## src/rtl/ptc_deadtime_pkg.sv

```systemverilog
// Shared types and constants for the complementary dead-time generator.
// The state encoding is also what state_o reports for debug readback.
package ptc_deadtime_pkg;

  localparam int DTW_DEF = 8;
  localparam int SCW_DEF = 8;

  typedef enum logic [2:0] {
    S_DIS   = 3'd0,
    S_LO    = 3'd1,
    S_DT_LH = 3'd2,
    S_HI    = 3'd3,
    S_DT_HL = 3'd4,
    S_FAULT = 3'd5
  } ptc_dt_state_t;

  // {high-side, low-side} with both drivers off
  localparam logic [1:0] OUT_OFF = 2'b00;

  function automatic logic [1:0] out_decode(input ptc_dt_state_t st);
    logic [1:0] hl;
    case (st)
      S_LO:    hl = 2'b01;
      S_HI:    hl = 2'b10;
      default: hl = OUT_OFF;
    endcase
    return hl;
  endfunction

endpackage

```

## src/rtl/ptc_deadtime_gen_if.sv

```systemverilog
// Control/status bundle between the timer stage and the dead-time generator.
// master drives the PWM and configuration; slave is the generator itself.
interface ptc_deadtime_gen_if
  import ptc_deadtime_pkg::*;
#(
  parameter int DTW = DTW_DEF,
  parameter int SCW = SCW_DEF
);
  logic           pwm_in;
  logic           enable;
  logic [DTW-1:0] dt_rise;
  logic [DTW-1:0] dt_fall;
  logic           out_inv;
  logic           fault_in;
  logic           fault_clr;
  logic           pwm_h;
  logic           pwm_l;
  logic           fault_flag;
  logic [SCW-1:0] swallow_cnt;
  logic [2:0]     state_o;

  modport master (
    output pwm_in, enable, dt_rise, dt_fall, out_inv, fault_in, fault_clr,
    input  pwm_h, pwm_l, fault_flag, swallow_cnt, state_o
  );

  modport slave (
    input  pwm_in, enable, dt_rise, dt_fall, out_inv, fault_in, fault_clr,
    output pwm_h, pwm_l, fault_flag, swallow_cnt, state_o
  );
endinterface

```

## src/rtl/ptc_dt_counter.sv

```systemverilog
// Loadable down-counter timing one dead-time interval.
// expire goes high during the last cycle of an interval of ld_val cycles.
module ptc_dt_counter
  import ptc_deadtime_pkg::*;
#(
  parameter int DTW = DTW_DEF
) (
  input  logic           clk,
  input  logic           rst,
  input  logic           load,
  input  logic           run,
  input  logic [DTW-1:0] ld_val,
  output logic           expire
);

  localparam logic [DTW-1:0] ZERO = {DTW{1'b0}};
  localparam logic [DTW-1:0] ONE  = DTW'(1);

  logic [DTW-1:0] cnt_r;
  logic           expire_r;

  // count register; loading ld_val-1 lets expire be registered yet on time
  always_ff @(posedge clk) begin
    if (rst) begin
      cnt_r    <= ZERO;
      expire_r <= 1'b0;
    end else if (load) begin
      cnt_r    <= (ld_val == ZERO) ? ZERO : ld_val - ONE;
      expire_r <= (ld_val <= ONE);
    end else if (run) begin
      if (cnt_r != ZERO) begin
        cnt_r    <= cnt_r - ONE;
        expire_r <= (cnt_r == ONE);
      end else begin
        expire_r <= 1'b1;
      end
    end else begin
      expire_r <= 1'b0;
    end
  end

  assign expire = expire_r;

endmodule

```

## src/rtl/ptc_deadtime_gen.sv

```systemverilog
// Complementary high/low-side PWM generator with dead-time insertion,
// sticky synchronous fault shutdown and a saturating swallowed-pulse counter.
module ptc_deadtime_gen
  import ptc_deadtime_pkg::*;
#(
  parameter int DTW = DTW_DEF,
  parameter int SCW = SCW_DEF
) (
  input logic              clk,
  input logic              rst,
  ptc_deadtime_gen_if.slave bus
);

  localparam logic [DTW-1:0] DT_ZERO = {DTW{1'b0}};
  localparam logic [SCW-1:0] SC_MAX  = {SCW{1'b1}};

  ptc_dt_state_t  state_r;
  ptc_dt_state_t  state_nxt_s;
  logic           pwm_q_r;
  logic [1:0]     hl_r;
  logic           fault_flag_r;
  logic [SCW-1:0] swallow_r;
  logic           swallow_inc_s;
  logic           load_s;
  logic           run_s;
  logic [DTW-1:0] ld_val_s;
  logic           expire_s;

  // next-state decode; fault outranks disable, revert outranks expiry
  always_comb begin
    state_nxt_s   = state_r;
    swallow_inc_s = 1'b0;
    if (bus.fault_in) begin
      state_nxt_s = S_FAULT;
    end else if (state_r == S_FAULT) begin
      state_nxt_s = bus.fault_clr ? S_DIS : S_FAULT;
    end else if (!bus.enable) begin
      state_nxt_s = S_DIS;
    end else begin
      case (state_r)
        S_DIS:   state_nxt_s = pwm_q_r ? ((bus.dt_rise == DT_ZERO) ? S_HI : S_DT_LH) : S_LO;
        S_LO:    state_nxt_s = pwm_q_r ? ((bus.dt_rise == DT_ZERO) ? S_HI : S_DT_LH) : S_LO;
        S_HI:    state_nxt_s = pwm_q_r ? S_HI : ((bus.dt_fall == DT_ZERO) ? S_LO : S_DT_HL);
        S_DT_LH: begin
          if (!pwm_q_r) begin
            state_nxt_s   = S_LO;
            swallow_inc_s = 1'b1;
          end else begin
            state_nxt_s = expire_s ? S_HI : S_DT_LH;
          end
        end
        S_DT_HL: begin
          if (pwm_q_r) begin
            state_nxt_s   = S_HI;
            swallow_inc_s = 1'b1;
          end else begin
            state_nxt_s = expire_s ? S_LO : S_DT_HL;
          end
        end
        default: state_nxt_s = S_DIS;
      endcase
    end
  end

  // the interval length is captured only on entry to a dead-time state
  always_comb begin
    load_s   = ((state_nxt_s == S_DT_LH) && (state_r != S_DT_LH)) ||
               ((state_nxt_s == S_DT_HL) && (state_r != S_DT_HL));
    ld_val_s = (state_nxt_s == S_DT_LH) ? bus.dt_rise : bus.dt_fall;
    run_s    = (state_r == S_DT_LH) || (state_r == S_DT_HL);
  end

  ptc_dt_counter #(.DTW(DTW)) u_dt_counter (
    .clk    (clk),
    .rst    (rst),
    .load   (load_s),
    .run    (run_s),
    .ld_val (ld_val_s),
    .expire (expire_s)
  );

  // state, staged input, registered drives, fault latch and swallow counter
  always_ff @(posedge clk) begin
    if (rst) begin
      state_r      <= S_DIS;
      pwm_q_r      <= 1'b0;
      hl_r         <= OUT_OFF;
      fault_flag_r <= 1'b0;
      swallow_r    <= {SCW{1'b0}};
    end else begin
      state_r <= state_nxt_s;
      pwm_q_r <= bus.pwm_in;
      hl_r    <= out_decode(state_nxt_s);
      if (bus.fault_in) begin
        fault_flag_r <= 1'b1;
      end else if ((state_r == S_FAULT) && bus.fault_clr) begin
        fault_flag_r <= 1'b0;
      end else begin
        fault_flag_r <= fault_flag_r;
      end
      if (swallow_inc_s && (swallow_r != SC_MAX)) begin
        swallow_r <= swallow_r + SCW'(1);
      end else begin
        swallow_r <= swallow_r;
      end
    end
  end

  assign bus.pwm_h       = hl_r[1] ^ bus.out_inv;
  assign bus.pwm_l       = hl_r[0] ^ bus.out_inv;
  assign bus.fault_flag  = fault_flag_r;
  assign bus.swallow_cnt = swallow_r;
  assign bus.state_o     = state_r;

endmodule
```

## src/flat_wrapper.sv

```systemverilog
// flat-port wrapper written by rule: the top's interface ports become plain ports
module ptc_deadtime_gen_flat import ptc_deadtime_pkg::*;
#(
  parameter int DTW = DTW_DEF,
  parameter int SCW = SCW_DEF
)
  (clk, rst, bus_pwm_in, bus_enable, bus_dt_rise, bus_dt_fall, bus_out_inv, bus_fault_in, bus_fault_clr, bus_pwm_h, bus_pwm_l, bus_fault_flag, bus_swallow_cnt, bus_state_o);
  ptc_deadtime_gen_if #(.DTW(DTW), .SCW(SCW)) bus_i ();
  input logic clk;
  input logic rst;
  input wire logic [$bits(bus_i.pwm_in)-1:0] bus_pwm_in;
  input wire logic [$bits(bus_i.enable)-1:0] bus_enable;
  input wire logic [$bits(bus_i.dt_rise)-1:0] bus_dt_rise;
  input wire logic [$bits(bus_i.dt_fall)-1:0] bus_dt_fall;
  input wire logic [$bits(bus_i.out_inv)-1:0] bus_out_inv;
  input wire logic [$bits(bus_i.fault_in)-1:0] bus_fault_in;
  input wire logic [$bits(bus_i.fault_clr)-1:0] bus_fault_clr;
  output wire logic [$bits(bus_i.pwm_h)-1:0] bus_pwm_h;
  output wire logic [$bits(bus_i.pwm_l)-1:0] bus_pwm_l;
  output wire logic [$bits(bus_i.fault_flag)-1:0] bus_fault_flag;
  output wire logic [$bits(bus_i.swallow_cnt)-1:0] bus_swallow_cnt;
  output wire logic [$bits(bus_i.state_o)-1:0] bus_state_o;
  assign bus_i.pwm_in = bus_pwm_in;
  assign bus_i.enable = bus_enable;
  assign bus_i.dt_rise = bus_dt_rise;
  assign bus_i.dt_fall = bus_dt_fall;
  assign bus_i.out_inv = bus_out_inv;
  assign bus_i.fault_in = bus_fault_in;
  assign bus_i.fault_clr = bus_fault_clr;
  assign bus_pwm_h = bus_i.pwm_h;
  assign bus_pwm_l = bus_i.pwm_l;
  assign bus_fault_flag = bus_i.fault_flag;
  assign bus_swallow_cnt = bus_i.swallow_cnt;
  assign bus_state_o = bus_i.state_o;
  ptc_deadtime_gen #(.DTW(DTW), .SCW(SCW)) u_core (.clk(clk), .rst(rst), .bus(bus_i));
endmodule
```

## config.mk

```make
export PLATFORM = ihp-sg13g2
export DESIGN_NAME = ptc_deadtime_gen_flat
export DESIGN_NICKNAME = d
export VERILOG_FILES = /design/src/rtl/ptc_deadtime_pkg.sv /design/src/rtl/ptc_deadtime_gen_if.sv /design/src/rtl/ptc_dt_counter.sv /design/src/rtl/ptc_deadtime_gen.sv /design/src/flat_wrapper.sv
export SDC_FILE = /design/constraint.sdc
export NUM_CORES = 1
export LEC_CHECK = 0
export BUFFER_PORTS_ARGS = -buffer_cell sg13g2_buf_2
export CORE_MARGIN = 24
export CORE_UTILIZATION = 40
export DETAILED_ROUTE_END_ITERATION = 8
export GPL_TIMING_DRIVEN = 0
export PLACE_DENSITY = 0.6
export REMOVE_ABC_BUFFERS = 1
export SLEW_MARGIN = 40
export SYNTH_ARGS = -nofsm -noshare
export SYNTH_HDL_FRONTEND = slang
export SYNTH_HIERARCHICAL = 1
export SYNTH_SLANG_ARGS = --single-unit
```

## constraint.sdc

```tcl
create_clock -name clk -period 3.8 [get_ports clk]
set_input_delay 0.57 -clock clk [delete_from_list [all_inputs] [get_ports clk]]
set_output_delay 0.57 -clock clk [all_outputs]
set_load 0.05 [all_outputs]
```

## ihp-sg13g2_excerpts/config.mk

```make
# Some lines of ihp-sg13g2/config.mk
# A value set with ?= is a default, which the design's own settings replace.
export DONT_USE_CELLS += \
sg13g2_lgcp_1 \
sg13g2_sighold \
sg13g2_slgcp_1 \
sg13g2_dfrbp_2
export IO_PLACER_V ?= Metal2
export IO_PLACER_H ?= Metal3
export CORE_MARGIN ?= 17.5
export PLACE_DENSITY ?= 0.65
export MIN_ROUTING_LAYER    ?= Metal2
export MAX_ROUTING_LAYER    ?= Metal5
```

## ihp-sg13g2_excerpts/tech.lef

```lef
# Some lines of ihp-sg13g2/lef/sg13g2_tech.lef
LAYER Metal1
  TYPE ROUTING ;
  DIRECTION HORIZONTAL ;
  PITCH 0.42 ;
  WIDTH 0.16 ;
END Metal1
LAYER Metal2
  TYPE ROUTING ;
  DIRECTION VERTICAL ;
  PITCH 0.48 ;
  WIDTH 0.20 ;
END Metal2
LAYER Metal3
  TYPE ROUTING ;
  DIRECTION HORIZONTAL ;
  PITCH 0.42 ;
  WIDTH 0.20 ;
END Metal3
LAYER Metal4
  TYPE ROUTING ;
  DIRECTION VERTICAL ;
  PITCH 0.48 ;
  WIDTH 0.20 ;
END Metal4
LAYER Metal5
  TYPE ROUTING ;
  DIRECTION HORIZONTAL ;
  PITCH 0.42 ;
  WIDTH 0.20 ;
END Metal5
# Some lines of ihp-sg13g2/lef/sg13g2_stdcell.lef
SITE CoreSite
  CLASS CORE ;
  SIZE 0.48 BY 3.78 ;
END CoreSite
```

## ihp-sg13g2_excerpts/setRC.tcl

```tcl
# Some lines of ihp-sg13g2/setRC.tcl
# kohm/um and pF/um, for estimates until the routed wires are extracted.
set_layer_rc -layer Metal2 -resistance 2.53519E-03 -capacitance 1.69121E-04
set_layer_rc -layer Metal3 -resistance 1.54329E-03 -capacitance 1.82832E-04
set_layer_rc -layer Metal4 -resistance 6.31424E-04 -capacitance 1.66454E-04
set_layer_rc -layer Metal5 -resistance 6.84051E-04 -capacitance 8.57431E-05
set_wire_rc -signal -resistance 2.07259E-03 -capacitance 1.73072E-04
set_wire_rc -clock -resistance 2.48603E-03 -capacitance 1.44812E-04
```

## ihp-sg13g2_excerpts/cells.lib

```liberty
/* Excerpt of the cell library that the flow read, with its values unchanged. Cells: for some kinds
   of gate, the type with the most total area after synthesis of run 1. It also covers part of the
   worst setup path after layout of run 1. Some of that path's arcs have their delay table, with
   only the index points near the path's slews and loads. The other tables are samples, cut to their
   first index points. Everything else is left out. */
/* ihp-sg13g2/lib/sg13g2_stdcell_typ_1p20V_25C.lib */
library (sg13g2_stdcell_typ_1p20V_25C) {
  delay_model : table_lookup;
  capacitive_load_unit (1,pf);
  leakage_power_unit : "1pW";
  time_unit : "1ns";
  voltage_unit : "1V";
  input_threshold_pct_fall : 50;
  input_threshold_pct_rise : 50;
  nom_temperature : 25;
  nom_voltage : 1.2;
  output_threshold_pct_fall : 50;
  output_threshold_pct_rise : 50;
  slew_lower_threshold_pct_fall : 20;
  slew_lower_threshold_pct_rise : 20;
  slew_upper_threshold_pct_fall : 80;
  slew_upper_threshold_pct_rise : 80;
  operating_conditions (sg13g2_stdcell_typ_1p20V_25C) {
    process : 1;
    temperature : 25;
    voltage : 1.2;
  }
  lu_table_template (TIMING_DELAY_7x7ds1) {
    variable_1 : input_net_transition;
    variable_2 : total_output_net_capacitance;
  }
  power_lut_template (passive_POWER_7x1ds1) {
    variable_1 : input_transition_time;
  }
  cell (sg13g2_a21oi_1) {
    area : 9.072;
    cell_leakage_power : 114.477;
    pin (Y) {
      direction : "output";
      function : "!((A1*A2)+B1)";
      max_capacitance : 0.3;
    }
    pin (A1) {
      direction : "input";
      capacitance : 0.00301392;
    }
    pin (A2) {
      direction : "input";
      capacitance : 0.00304949;
    }
    pin (B1) {
      direction : "input";
      capacitance : 0.00287829;
    }
  }
  cell (sg13g2_buf_2) {
    area : 9.072;
    pin (X) {
      direction : "output";
      function : "A";
      max_capacitance : 0.6;
      timing () {
        related_pin : "A";
        timing_sense : positive_unate;
        timing_type : combinational;
        cell_rise (TIMING_DELAY_7x7ds1) {
          index_1 ("0.0186, 0.0966");
          index_2 ("0.001, 0.0468");
          values ( \
            "0.0560683, 0.126202", \
            "0.0935084, 0.164723" \
          );
        }
      }
    }
    pin (A) {
      direction : "input";
      capacitance : 0.00261926;
    }
  }
  cell (sg13g2_dfrbpq_1) {
    area : 48.9888;
    cell_leakage_power : 510.516;
    pin (Q) {
      direction : "output";
      function : "IQ";
      max_capacitance : 0.3;
    }
    pin (CLK) {
      direction : "input";
      capacitance : 0.00276968;
      internal_power () {
        rise_power (passive_POWER_7x1ds1) {
          index_1 ("0.0186, 0.0966");
          values ( \
            "0.0110468, 0.0106605" \
          );
        }
      }
    }
    pin (D) {
      direction : "input";
      capacitance : 0.00141962;
    }
    pin (RESET_B) {
      direction : "input";
      capacitance : 0.00508666;
    }
    ff (IQ,IQN) {
      clear : "RESET_B'";
      clocked_on : "CLK";
      next_state : "D";
    }
  }
  cell (sg13g2_inv_1) {
    area : 5.4432;
    pin (Y) {
      direction : "output";
      function : "!(A)";
      max_capacitance : 0.3;
      timing () {
        related_pin : "A";
        timing_sense : negative_unate;
        timing_type : combinational;
        cell_fall (TIMING_DELAY_7x7ds1) {
          index_1 ("0.0186, 0.0966, 0.174");
          index_2 ("0.001, 0.0234, 0.039");
          values ( \
            "0.0198838, 0.0721482, 0.106608", \
            "0.0396842, 0.11785, 0.155482", \
            "0.0504068, 0.151895, 0.196172" \
          );
        }
      }
    }
    pin (A) {
      direction : "input";
      capacitance : 0.00286745;
    }
  }
  cell (sg13g2_mux2_1) {
    area : 18.144;
    cell_leakage_power : 246.339;
    pin (X) {
      direction : "output";
      function : "(!S*A0)+(S*A1)";
      max_capacitance : 0.3;
    }
    pin (A0) {
      direction : "input";
      capacitance : 0.00278055;
    }
    pin (A1) {
      direction : "input";
      capacitance : 0.00288461;
    }
    pin (S) {
      direction : "input";
      capacitance : 0.00505031;
    }
  }
  cell (sg13g2_nand3_1) {
    area : 9.072;
    pin (Y) {
      direction : "output";
      function : "!(A*B*C)";
      max_capacitance : 0.3;
      timing () {
        related_pin : "C";
        timing_sense : negative_unate;
        timing_type : combinational;
        cell_fall (TIMING_DELAY_7x7ds1) {
          index_1 ("0.0966, 0.174");
          index_2 ("0.001, 0.0234");
          values ( \
            "0.0828929, 0.223763", \
            "0.099889, 0.250183" \
          );
        }
      }
    }
    pin (A) {
      direction : "input";
      capacitance : 0.00287977;
    }
    pin (B) {
      direction : "input";
      capacitance : 0.00300949;
    }
    pin (C) {
      direction : "input";
      capacitance : 0.00297917;
    }
  }
  cell (sg13g2_nor2_1) {
    area : 7.2576;
    cell_leakage_power : 82.9235;
    pin (Y) {
      direction : "output";
      function : "!(A+B)";
      max_capacitance : 0.3;
    }
    pin (A) {
      direction : "input";
      capacitance : 0.00304068;
    }
    pin (B) {
      direction : "input";
      capacitance : 0.00291906;
    }
  }
  cell (sg13g2_nor4_1) {
    area : 10.8864;
    pin (Y) {
      direction : "output";
      function : "!(A+B+C+D)";
      max_capacitance : 0.3;
      timing () {
        related_pin : "A";
        timing_sense : negative_unate;
        timing_type : combinational;
        cell_rise (TIMING_DELAY_7x7ds1) {
          index_1 ("0.0186, 0.0966, 0.174, 0.3294");
          index_2 ("0.001, 0.0234");
          values ( \
            "0.11587, 0.382602", \
            "0.141161, 0.408673", \
            "0.158012, 0.427982", \
            "0.18102, 0.462158" \
          );
        }
      }
    }
    pin (A) {
      direction : "input";
      capacitance : 0.00298675;
    }
    pin (B) {
      direction : "input";
      capacitance : 0.003003;
    }
    pin (C) {
      direction : "input";
      capacitance : 0.00297233;
    }
    pin (D) {
      direction : "input";
      capacitance : 0.00283259;
    }
  }
  cell (sg13g2_o21ai_1) {
    area : 9.072;
    cell_leakage_power : 126.64;
    pin (Y) {
      direction : "output";
      function : "!((A1+A2)*B1)";
      max_capacitance : 0.3;
    }
    pin (A1) {
      direction : "input";
      capacitance : 0.00337155;
    }
    pin (A2) {
      direction : "input";
      capacitance : 0.0033406;
    }
    pin (B1) {
      direction : "input";
      capacitance : 0.00320963;
    }
  }
}
```

=== Cells and area after synthesis of run 1, for the excerpt's cell types ===
{| class="wikitable"
|+ Instances and area
! cell type !! number !! area (µm²)
|-
| dfrbpq_1 || 24 || 1175.7
|-
| a21oi_1 || 19 || 172.4
|-
| mux2_1 || 9 || 163.3
|-
| nor2_1 || 18 || 130.6
|-
| o21ai_1 || 13 || 117.9
|-
| inv_1 || 14 || 76.2
|-
| nor4_1 || 7 || 76.2
|-
| nand3_1 || 6 || 54.4
|-
| types not in the excerpt (28) || 88 || 1008.8
|-
| total || 198 || 2975.6
|}

=== Cell delays on the worst setup path of the routed design of run 1 ===
Loads are pin plus wire capacitance. Wire resistance can move a delay away from a plain table lookup.

* Path type: input port to flip-flop
* Arrival at the input port: 0.5700 ns

{| class="wikitable"
|+ Arc by arc
! cell type !! arc !! edge in and out !! input wire delay (ns) !! input slew (ns) !! load (pF) !! cell delay (ns) !! output arrival (ns)
|-
| buf_2 || A -> X || rise -> rise || 0.0001 || 0.0001 || 0.0120 || 0.0640 || 0.6340
|-
| nor2b_1 || B_N -> Y || rise -> rise || 0.0001 || 0.0344 || 0.0113 || 0.1390 || 0.7731
|-
| nand3_1 || C -> Y || rise -> fall || 0.0001 || 0.1090 || 0.0149 || 0.1738 || 0.9470
|-
| inv_1 || A -> Y || fall -> rise || 0.0002 || 0.1533 || 0.0150 || 0.1126 || 1.0598
|-
| o21ai_1 || A2 -> Y || rise -> fall || 0.0001 || 0.0936 || 0.0044 || 0.0776 || 1.1374
|-
| a22oi_1 || A2 -> Y || fall -> rise || 0.0000 || 0.0486 || 0.0034 || 0.0869 || 1.2244
|-
| and3_1 || A -> X || rise -> rise || 0.0000 || 0.0816 || 0.0058 || 0.1317 || 1.3562
|-
| buf_1 || A -> X || rise -> rise || 0.0001 || 0.0430 || 0.0311 || 0.1473 || 1.5036
|-
| buf_1 || A -> X || rise -> rise || 0.0003 || 0.1323 || 0.0369 || 0.1966 || 1.7004
|-
| inv_1 || A -> Y || rise -> fall || 0.0004 || 0.1559 || 0.0330 || 0.1700 || 1.8708
|-
| nor4_1 || A -> Y || fall -> rise || 0.0004 || 0.1292 || 0.0048 || 0.1937 || 2.0648
|-
| nand2b_1 || B -> Y || rise -> fall || 0.0000 || 0.1448 || 0.0062 || 0.0971 || 2.1620
|-
| nand4_1 || D -> Y || fall -> rise || 0.0001 || 0.0608 || 0.0031 || 0.0590 || 2.2210
|}

* Arrival time: 2.2211 ns
* Data required time: 3.8700 ns
* Setup slack: 1.6489 ns

==> results of run 1 <==
cell type report:
type                            instances  area share (%)
Sequential cell                        24            33.4
Timing Repair Buffer                   41            10.3
Multi-Input combinational cell        155            47.2
Clock buffer                            5            2.06
Inverter                               14            2.16
Tie cell                               24            4.94
layer usage:
layer / vias to the layer above / wire, um / track usage, %
Metal1: 835 / - / -
Metal2: 684 / 3250 / 11.4
Metal3: 20 / 2720 / 7.59
Metal4: 0 / 66 / 0
Metal5: - / 0 / 0
registers in the layout (all words and copies together), names as in the netlist:
name                        count
u_core/bus.swallow_cnt          8
u_core/u_dt_counter/cnt_r       8
u_core/bus.state_o              3
u_core/u_dt_counter/expire      1
u_core/bus.fault_flag           1
u_core/pwm_q_r                  1
u_core/hl_r                     2
power groups by stage:
stage | Sequential (mW) | Clock, mW | Combinational [mW]
floorplan | 0.366 | 0 | 0.0462
global placement | 0.364 | 0 | 0.0726
detailed placement | 0.364 | 0 | 0.0738
CTS | 0.359 | 0.110 | 0.0743
global route | 0.360 | 0.119 | 0.0823
finish | 0.359 | 0.104 | 0.0747
worst paths after layout:
path / startpoint / to / cells past startpoint
setup / recovery: bus_enable / u_core/u_dt_counter/cnt_r[6] / 13
hold / removal: u_core/bus.fault_flag / u_core/bus.fault_flag / 2
setup reg to reg: u_core/pwm_q_r / u_core/u_dt_counter/cnt_r[4] / 10
hold reg to reg: u_core/bus.fault_flag / u_core/bus.fault_flag / 2
cell usage after synthesis:
library cell  instances  area share [%]
dfrbpq_1             24              40
a21oi_1              19             5.8
nor2_1               18             4.4
inv_1                14             2.6
o21ai_1              13             4.0
nor3_1               10             3.0
mux2_1                9             5.5
nand2_1               9             2.2
nand2b_1              9             2.7
nor4_1                7             2.6
nand3_1               6             1.8
nor2b_1               6             1.8
a221oi_1              5             2.4
nand4_1               5             1.8
xor2_1                5             2.4
a21o_1                3             1.3
and2_1                3            0.91
nand3b_1              3             1.3
nor4_2                3             2.2
or2_1                 3            0.91
or4_1                 3             1.5
and3_1                2            0.85
nand2b_2              2            0.98
nor2_2                2            0.73
or3_1                 2            0.85
tiehi                 2            0.49
xnor2_1               2            0.98
a21oi_2               1            0.49
a22oi_1               1            0.36
and4_1                1            0.49
buf_1                 1            0.24
buf_4                 1            0.49
buf_8                 1            0.79
mux2_2                1            0.67
nand2_2               1            0.37
nor3_2                1            0.55
kinds of logic after synthesis:
logic type	after synthesis
buf+inv	17
other cells	2
compound gates	42
mux	10
simple gates	96
flops	24
xor+xnor	7
cells in the final DEF, fill, tap and decap left out, types with 5 or more instances in the layout:
master / netlist / routed
nor3_1: 10 / 10
buf_2: 0 / 36
nand4_1: 5 / 5
o21ai_1: 13 / 13
buf_1: 1 / 5
dfrbpq_1: 24 / 24
a221oi_1: 5 / 5
a21oi_1: 19 / 19
nor2_1: 18 / 18
nand2_1: 9 / 9
inv_1: 14 / 14
nor2b_1: 6 / 6
tiehi: 2 / 24
mux2_1: 9 / 9
nor4_1: 7 / 7
nand2b_1: 9 / 9
buf_4: 1 / 5
nand3_1: 6 / 6
xor2_1: 5 / 5
worst max-delay path, delay by kind of cell:
kind	cells	cell delay (ps)
AO/OA/AOI/OAI	2	170
buffers and inverters	5	690
AND/OR/NAND/NOR	6	790
==> out/metrics.cfg, run 1 <==
[floorplan]
die-area_um2 = 18000
start_util_pct = 41.6
rows = 22
die_h_um = 134
taps = 0
io-pin-count = 37
die_w_um = 134
core_area_um2 = 7150

[routing]
drc = 0
first_pass_iters = 4
vias_per_cell = 5.85
drt_wl_total_mm = 6.04
drtAntennaViolNets = 0
routedWlPerCell_um = 23.0
drt-initial-drc-count = 112
dr_total_vias = 1539

[critical_path]
crit_slowest_cell = buf_1
reg2reg_slack_ps = 1860
crit_required_ps = 3870
crit_type = in2reg
crit_path_max_incr_delay_ps = 200
end_kind = flop
path_cells = buf_2 -> nor2b_1 -> nand3_1 -> inv_1 -> o21ai_1 -> a22oi_1 -> and3_1 -> buf_1 -> buf_1 -> inv_1 -> nor4_1 -> nand2b_1 -> nand4_1
startpoint_type = input pin
worstPathMaxFanout = 8
critical_path_arrival_ps = 2220

[logic_synthesis]
synth-seq-cells = 24
synth-xor-area-share_pct = 3.41
synth_comb_area_leader = simple AND/OR/NAND/NOR gates
synth-simple-area-share_pct = 32.0
synth_compound_area_share_pct = 14.3
seq_area_frac_synth_pct = 39.5
synthCells = 198
yosysWarnings = 5
synth.area.mux_share_pct = 6.16
avgSynthCellArea_um2 = 15.0
syn_area_um2 = 2980
synth.distinct_cells = 36

[clock_tree]
clk_path_buf_depth = 2
cts_sinks = 24
postCtsHoldBufs = 0
cts_buffers = 5
h-tree-depth = 2
insertion_delay_ps = 200
cts_setup_buffers = 0
cts-root-buf = buf_4
cts_resized = 0
cts_tree = done
clk_pin_slew_ps = 40

[timing]
fmax_mhz = 465
final-setup-viol-count = 0
hold_viol_final = 0
fin_ws_ps = 1650
worstMarginPinSlew_ps = 232
maxSlewHeadroom_pct = 90.8
period_needed_ps = 2150
drv_slew = 0
skew_ps = 7.30
rsz0062_at_grt = no
finalSetupTns_ps = 0
holdWs_ps = 316
fin_crit_sh_pct = 56.6
drv_fanout = 0

[cells_and_area]
fin_area_um2 = 3530
finalNetCount = 288
antenna_cells = 0
multi_input_area_um2 = 1660
final_cells = 263
fin_util_pct = 49.3
nFillCells = 446
seq_area_um2 = 1180
area_delta_synth_final_pct = 18.5
final_layout_size_suffix_gt1_share_pct = 19.8

[placed_design]
place_congestion = 0.534
port_buffers = 36
post-place-ws_ps = 1500
numPlacedInstances = 258
hpwl_mm = 4.93
placed_area_um2 = 3450

[power_and_ir_drop]
combPwrFrac_pct = 13.9
powerDensity_nw_per_um2 = 153
power.switching_mw = 0.106
fin_total_pwr_mw = 0.538
ir_worst_vdd_v = 0.00122
p_clk_share_pct = 19.4
p_seq_share_pct = 66.7
p_int_mw = 0.432
p_leak_nw = 236
swShare_pct = 19.6

[grt]
grt_max_degree = 9
overflow = 0
grt_usage_pct = 4.65
grt_pass1_vias = 1562
antenna_found_initial = 0
grt_pass1_wl_mm = 9.43

[outcome]
outcome = completed

[run]
cap_violations = 0

[min_path]
hp-class = reg2reg

No activity file was read; power rests on OpenSTA's default activity.
==> run 2, diff against run 1 <==
==> constraint.sdc (replaced) <==
create_clock -name clk -period 2 [get_ports clk]
set_input_delay 0.3 -clock clk [delete_from_list [all_inputs] [get_ports clk]]
set_output_delay 0.3 -clock clk [all_outputs]
set_load 0.05 [all_outputs]
==> run 2 against run 1 <==
Worst hold slack got worse by 69 ps; clock skew increased by 0.65 ps; sequential power increased by 90%; setup slack got worse by 1500 ps; sequential share of layout area about the same; via count about the same; critical path depth decreased by 3.
==> out/metrics.cfg, run 2 (synthesis results as in run 1) <==
[routing]
routedWlPerCell_um = 22.9  ; was 23.0 um
dr_total_vias = 1540  ; was 1,539
first_pass_iters = 4  ; unchanged
drt-initial-drc-count = 119  ; was 112
vias_per_cell = 5.86  ; was 5.85
drt_wl_total_mm = 6.03  ; was 6.04 mm
drtAntennaViolNets = 0  ; unchanged
drc = 0  ; unchanged

[cells_and_area]
finalNetCount = 288  ; unchanged
final_cell_mix = buf_2 (37), tiehi (24), dfrbpq_1 (23), a21oi_1 (19), nor2_1 (18)  ; was buf_2 (36), dfrbpq_1 (24), tiehi (24), a21oi_1 (19), nor2_1 (18)
fin_area_um2 = 3530  ; about the same
multi_input_area_um2 = 1670  ; was 1660 um^2
antenna_cells = 0  ; unchanged
final_cells = 263  ; unchanged
final_layout_size_suffix_gt1_share_pct = 21.3  ; was 19.8%
seq_area_um2 = 1180  ; about the same
nFillCells = 447  ; was 446
area_delta_synth_final_pct = 18.7  ; was 18.5%
final_common_cell = buf_2  ; unchanged

[timing]
drv_fanout = 0  ; unchanged
maxSlewHeadroom_pct = 90.8  ; about the same
hold_viol_final = 0  ; unchanged
final-setup-viol-count = 0  ; unchanged
rsz0062_at_grt = no  ; unchanged
skew_ps = 7.95  ; was 7.30 ps
fmax_mhz = 536
worstMarginPinSlew_ps = 231  ; was 232 ps
period_needed_ps = 1870
drv_slew = 0  ; unchanged
fin_crit_sh_pct = 93.3

[placed_design]
port_buffers = 36  ; unchanged
place_congestion = 0.534  ; unchanged
placed_area_um2 = 3450  ; unchanged
numPlacedInstances = 258  ; unchanged
hpwl_mm = 4.93  ; unchanged

[clock_tree]
clk_pin_slew_ps = 50  ; was 40 ps
insertion_delay_ps = 200  ; about the same
cts_tree = done  ; unchanged
cts_buffers = 5  ; unchanged
cts_setup_buffers = 0  ; unchanged
h-tree-depth = 2  ; unchanged
postCtsHoldBufs = 0  ; unchanged
clk_path_buf_depth = 2  ; unchanged
cts_sinks = 24  ; unchanged
cts_resized = 0  ; unchanged
cts-root-buf = buf_4  ; unchanged

[critical_path]
rr_startpoint = u_core/pwm_q_r  ; unchanged
worst-r2r-cell-count = 10  ; unchanged
cp-endpoint = u_core/u_dt_counter/cnt_r[4]  ; was u_core/u_dt_counter/cnt_r[6]
startpoint_type = flop  ; was input pin
critical_path_arrival_ps = 1910  ; was 2220 ps
r2r-end = u_core/u_dt_counter/cnt_r[4]  ; unchanged
crit_required_ps = 2050  ; was 3870 ps
end_kind = flop  ; unchanged
worstPathMaxFanout = 8  ; unchanged
crit_type = reg2reg  ; was in2reg
reg2reg_slack_ps = 130  ; was 1860 ps
cp-startpoint = u_core/pwm_q_r  ; was bus_enable

[grt]
grt_usage_pct = 4.65  ; unchanged
antenna_found_initial = 0  ; unchanged
grt_pass1_vias = 1562  ; unchanged
grt_max_degree = 9  ; unchanged
overflow = 0  ; unchanged
grt_pass1_wl_mm = 9.43  ; unchanged

[power_and_ir_drop]
powerDensity_nw_per_um2 = 290  ; was 153 nW/um^2
ir_worst_vdd_v = 0.00208  ; was 0.00122 V
fin_total_pwr_mw = 1.02  ; was 0.538 mW
p_leak_nw = 236  ; about the same

[floorplan]
start_util_pct = 41.6  ; unchanged
io-pin-count = 37  ; unchanged
core_area_um2 = 7150  ; unchanged
die_w_um = 134  ; unchanged
taps = 0  ; unchanged
rows = 22  ; unchanged
die-area_um2 = 18000  ; unchanged
die_h_um = 134  ; unchanged

[run]
cap_violations = 0  ; unchanged

[min_path]
hp-class = in2reg  ; was reg2reg

[outcome]
outcome = completed  ; unchanged

## run 2: cell count changes in the layout (fill, tap and decap cells not counted)
cell	before	now
mux2_2	1	2
and2_1	3	2
mux2_1	9	8
and2_2	0	1
dfrbpq_1	24	23
dfrbpq_2	0	1
buf_1	5	4
buf_2	36	37
## run 2: worst max-delay path, cell delays in order (launching register included)
cell	delay, ps
dfrbpq_1	250
inv_1	70
o21ai_1	100
a21oi_1	80
nor3_1	150
and2_2	220
mux2_1	250
or4_1	250
nor2_2	80
nand2b_1	80
a221oi_1	170
## run 2: how the worst min path moves through the flow
stage	startpoint	to	slack, ps	cells after the start
after floorplan	u_core/u_dt_counter/cnt_r[2]	u_core/u_dt_counter/cnt_r[2]	290	2
after global placement	u_core/bus.fault_flag	u_core/bus.fault_flag	300	2
after detailed placement	u_core/bus.fault_flag	u_core/bus.fault_flag	300	2
after CTS	bus_pwm_in	u_core/pwm_q_r	240	2
after global routing	bus_pwm_in	u_core/pwm_q_r	230	2
final	bus_pwm_in	u_core/pwm_q_r	250	2
## run 2: stage by stage
step	TNS [ps]	worst slack, ps	hold WS, ps	util, %
2_1_floorplan	0	175	290	-
6_report	0	134	246	49.4
3_3_place_gp	-43.5	-26.5	297	47.8
5_1_grt	0	2.63	232	49.4
4_1_cts	0	79.6	238	49.3
3_5_place_dp	-43.7	-33.7	303	48.3
## run 2: area by class of cell
cell class	count	share of cell area, %
multi-input combinational	155	47.2
tie	24	4.93
clock buffer	5	2.05
timing repair buffer	41	10.3
sequential	24	33.3
inverter	14	2.16
## run 2: where the power goes
part           switching [mW]  internal (mW)
logic                  0.0822         0.0599
clock network           0.106         0.0924
registers              0.0130          0.670
## run 2: routing by layer
layer | up-vias | GRT usage [%] | wire [um]
Metal5 | - | 0 | 0
Metal4 | 0 | 0 | 60
Metal3 | 16 | 7.59 | 2720
Metal2 | 689 | 11.4 | 3240
Metal1 | 835 | - | -
==> run 3, diff against run 2 <==
--- a/config.mk
+++ b/config.mk
@@ -10,7 +10,8 @@
 export CORE_UTILIZATION = 40
 export DETAILED_ROUTE_END_ITERATION = 8
 export GPL_TIMING_DRIVEN = 0
-export PLACE_DENSITY = 0.6
+export PLACE_DENSITY = 0.62
+export RECOVER_POWER = 50
 export REMOVE_ABC_BUFFERS = 1
 export SLEW_MARGIN = 40
 export SYNTH_ARGS = -nofsm -noshare
==> run 3 against run 2 <==
Flip-flop and latch count did not move; worst hold slack got worse by 2.1 ps; sequential power about the same; via count increased by 0.39%; critical path type unchanged; highest routed layer unchanged.
==> out/metrics.cfg, run 3 (synthesis results as in run 1) <==
[power_and_ir_drop]
ir_worst_vdd_v = 0.00350  ; was 0.00208 V
p_leak_nw = 235  ; was 236 nW
power.switching_mw = 0.207  ; was 0.201 mW
combPwrFrac_pct = 13.8  ; was 13.9%
swShare_pct = 20.2  ; was 19.6%
p_clk_share_pct = 19.8  ; was 19.4%
p_int_mw = 0.820  ; was 0.822 mW
p_seq_share_pct = 66.4  ; was 66.7%
powerDensity_nw_per_um2 = 292  ; was 290 nW/um^2

[placed_design]
hpwl_mm = 4.96  ; was 4.93 mm
post-place-ws_ps = -52.1  ; was -33.7 ps
port_buffers = 36  ; unchanged
place_congestion = 0.540  ; was 0.534

[floorplan]
core_area_um2 = 7150  ; unchanged
die-area_um2 = 18000  ; unchanged
die_w_um = 134  ; unchanged
die_h_um = 134  ; unchanged
rows = 22  ; unchanged
start_util_pct = 41.6  ; unchanged
io-pin-count = 37  ; unchanged
taps = 0  ; unchanged

[timing]
fmax_mhz = 536  ; about the same
period_needed_ps = 1870  ; about the same
skew_ps = 3.66  ; was 7.95 ps
maxSlewHeadroom_pct = 90.6  ; was 90.8%
final-setup-viol-count = 0  ; unchanged
drv_fanout = 0  ; unchanged
fin_crit_sh_pct = 93.3  ; about the same
fin_ws_ps = 134  ; about the same
drv_slew = 0  ; unchanged
hold_viol_final = 0  ; unchanged
rsz0062_at_grt = no  ; unchanged
worstMarginPinSlew_ps = 237  ; was 231 ps

[outcome]
outcome = completed  ; unchanged

[critical_path]
worstPathMaxFanout = 8  ; unchanged
crit_slowest_cell = or4_1  ; was dfrbpq_1
end_kind = flop  ; unchanged
worst_path_dominant_cell_family = simple AND/OR/NAND/NOR gates  ; unchanged
critical_path_arrival_ps = 1920  ; was 1910 ps
crit_required_ps = 2050  ; about the same
path_cells = inv_1 -> o21ai_1 -> a21oi_1 -> nor3_1 -> and2_2 -> mux2_1 -> or4_1 -> nor2_2 -> nand2b_1 -> a221oi_1  ; unchanged
startpoint_type = flop  ; unchanged
crit_buf_inv = 1  ; unchanged
crit_type = reg2reg  ; unchanged
crit_path_max_incr_delay_ps = 270  ; was 250 ps

[routing]
dr_total_vias = 1546  ; was 1,540
drt_wl_total_mm = 6.10  ; was 6.03 mm
first_pass_iters = 4  ; unchanged
drc = 0  ; unchanged
drt-initial-drc-count = 102  ; was 119
routedWlPerCell_um = 23.0  ; was 22.9 um
vias_per_cell = 5.83  ; was 5.86
drtAntennaViolNets = 0  ; unchanged

[cells_and_area]
area_delta_synth_final_pct = 18.3  ; was 18.7%
antenna_cells = 0  ; unchanged
final_layout_size_suffix_gt1_share_pct = 15.5  ; was 21.3%
finalNetCount = 290  ; was 288
fin_util_pct = 49.3  ; was 49.4%
final_cell_mix = dfrbpq_1 (24), tiehi (24), buf_2 (23), buf_1 (20), a21oi_1 (19)  ; was buf_2 (37), tiehi (24), dfrbpq_1 (23), a21oi_1 (19), nor2_1 (18)

[grt]
grt_usage_pct = 4.81  ; was 4.65%
grt_max_degree = 9  ; unchanged
grt_pass1_wl_mm = 9.79  ; was 9.43 mm
overflow = 0  ; unchanged
grt_pass1_vias = 1664  ; was 1,562
antenna_found_initial = 0  ; unchanged

[run]
cap_violations = 0  ; unchanged

[clock_tree]
h-tree-depth = 2  ; unchanged
clk_path_buf_depth = 2  ; unchanged
cts_tree = done  ; unchanged
clk_pin_slew_ps = 50  ; about the same
insertion_delay_ps = 200  ; about the same
cts_sinks = 24  ; unchanged
cts_buffers = 5  ; unchanged
cts-root-buf = buf_4  ; unchanged
postCtsHoldBufs = 0  ; unchanged

[min_path]
hp-class = in2reg  ; unchanged

run 3: cell types whose count changed in the layout (fill, tap and decap cells not counted), sizes merged:
cell / previous run / this run
buf: 46 / 48
run 3: final timing paths:
kind / slack, ps / endpoint / startpoint / cells past startpoint
worst max-delay path: 130 / u_core/u_dt_counter/cnt_r[4] / u_core/pwm_q_r / 10
worst min-delay path: 240 / u_core/u_dt_counter/expire / rst / 2
worst max register to register: 130 / u_core/u_dt_counter/cnt_r[4] / u_core/pwm_q_r / 10
worst min register to register: 310 / u_core/bus.fault_flag / u_core/bus.fault_flag / 2
run 3: stage by stage:
step	hold WS [ps]	cell area [um^2]	power, mW	cells	TNS [ps]
floorplan	290	3090	0.783	217	0
global placement	294	3420	0.829	253	-29.9
detailed placement	298	3450	0.832	258	-136
CTS	242	3530	1.03	263	0
global route	239	3520	1.06	265	0
finish	244	3520	1.03	265	0
run 3: timing repair:
item                                    in CTS  in global routing
setup buffers                                0                  2
endpoints found under the setup margin       0                  6
gates resized for setup                      0                  3
endpoints found under the hold margin        0                  0
run 3: power by group through the flow:
stage          clock, mW  sequential, mW  combinational, mW
2_1_floorplan          0           0.695             0.0879
3_3_place_gp           0           0.692              0.138
3_5_place_dp           0           0.692              0.141
4_1_cts            0.207           0.682              0.142
5_1_grt            0.222           0.684              0.157
6_report           0.204           0.683              0.141
run 3: metal layers:
metal	up-vias	wire length [um]	track usage, %
Metal5	-	0	0
Metal4	0	21	0
Metal3	6	2910	8.33
Metal2	700	3170	11.2
Metal1	840	-	-
run 3: final cells by class:
| class | instances | area [um^2] |
|---|---|---|
| flip-flops and latches | 24 | 1180 |
| clock buffers | 5 | 72.6 |
| tie cells | 24 | 174 |
| fillers | 455 | 3630 |
| repair buffers | 43 | 354 |
| multi-input cells | 155 | 1670 |
| inverters | 14 | 78.0 |
run 3: worst register-to-register path, stage delays in order, from the launching register on:
cell      delay (ps)
dfrbpq_1         250
inv_1             70
o21ai_1          100
a21oi_1           80
nor3_1           150
and2_2           210
mux2_1           250
or4_1            270
nor2_2            90
nand2b_1          90
a221oi_1         160
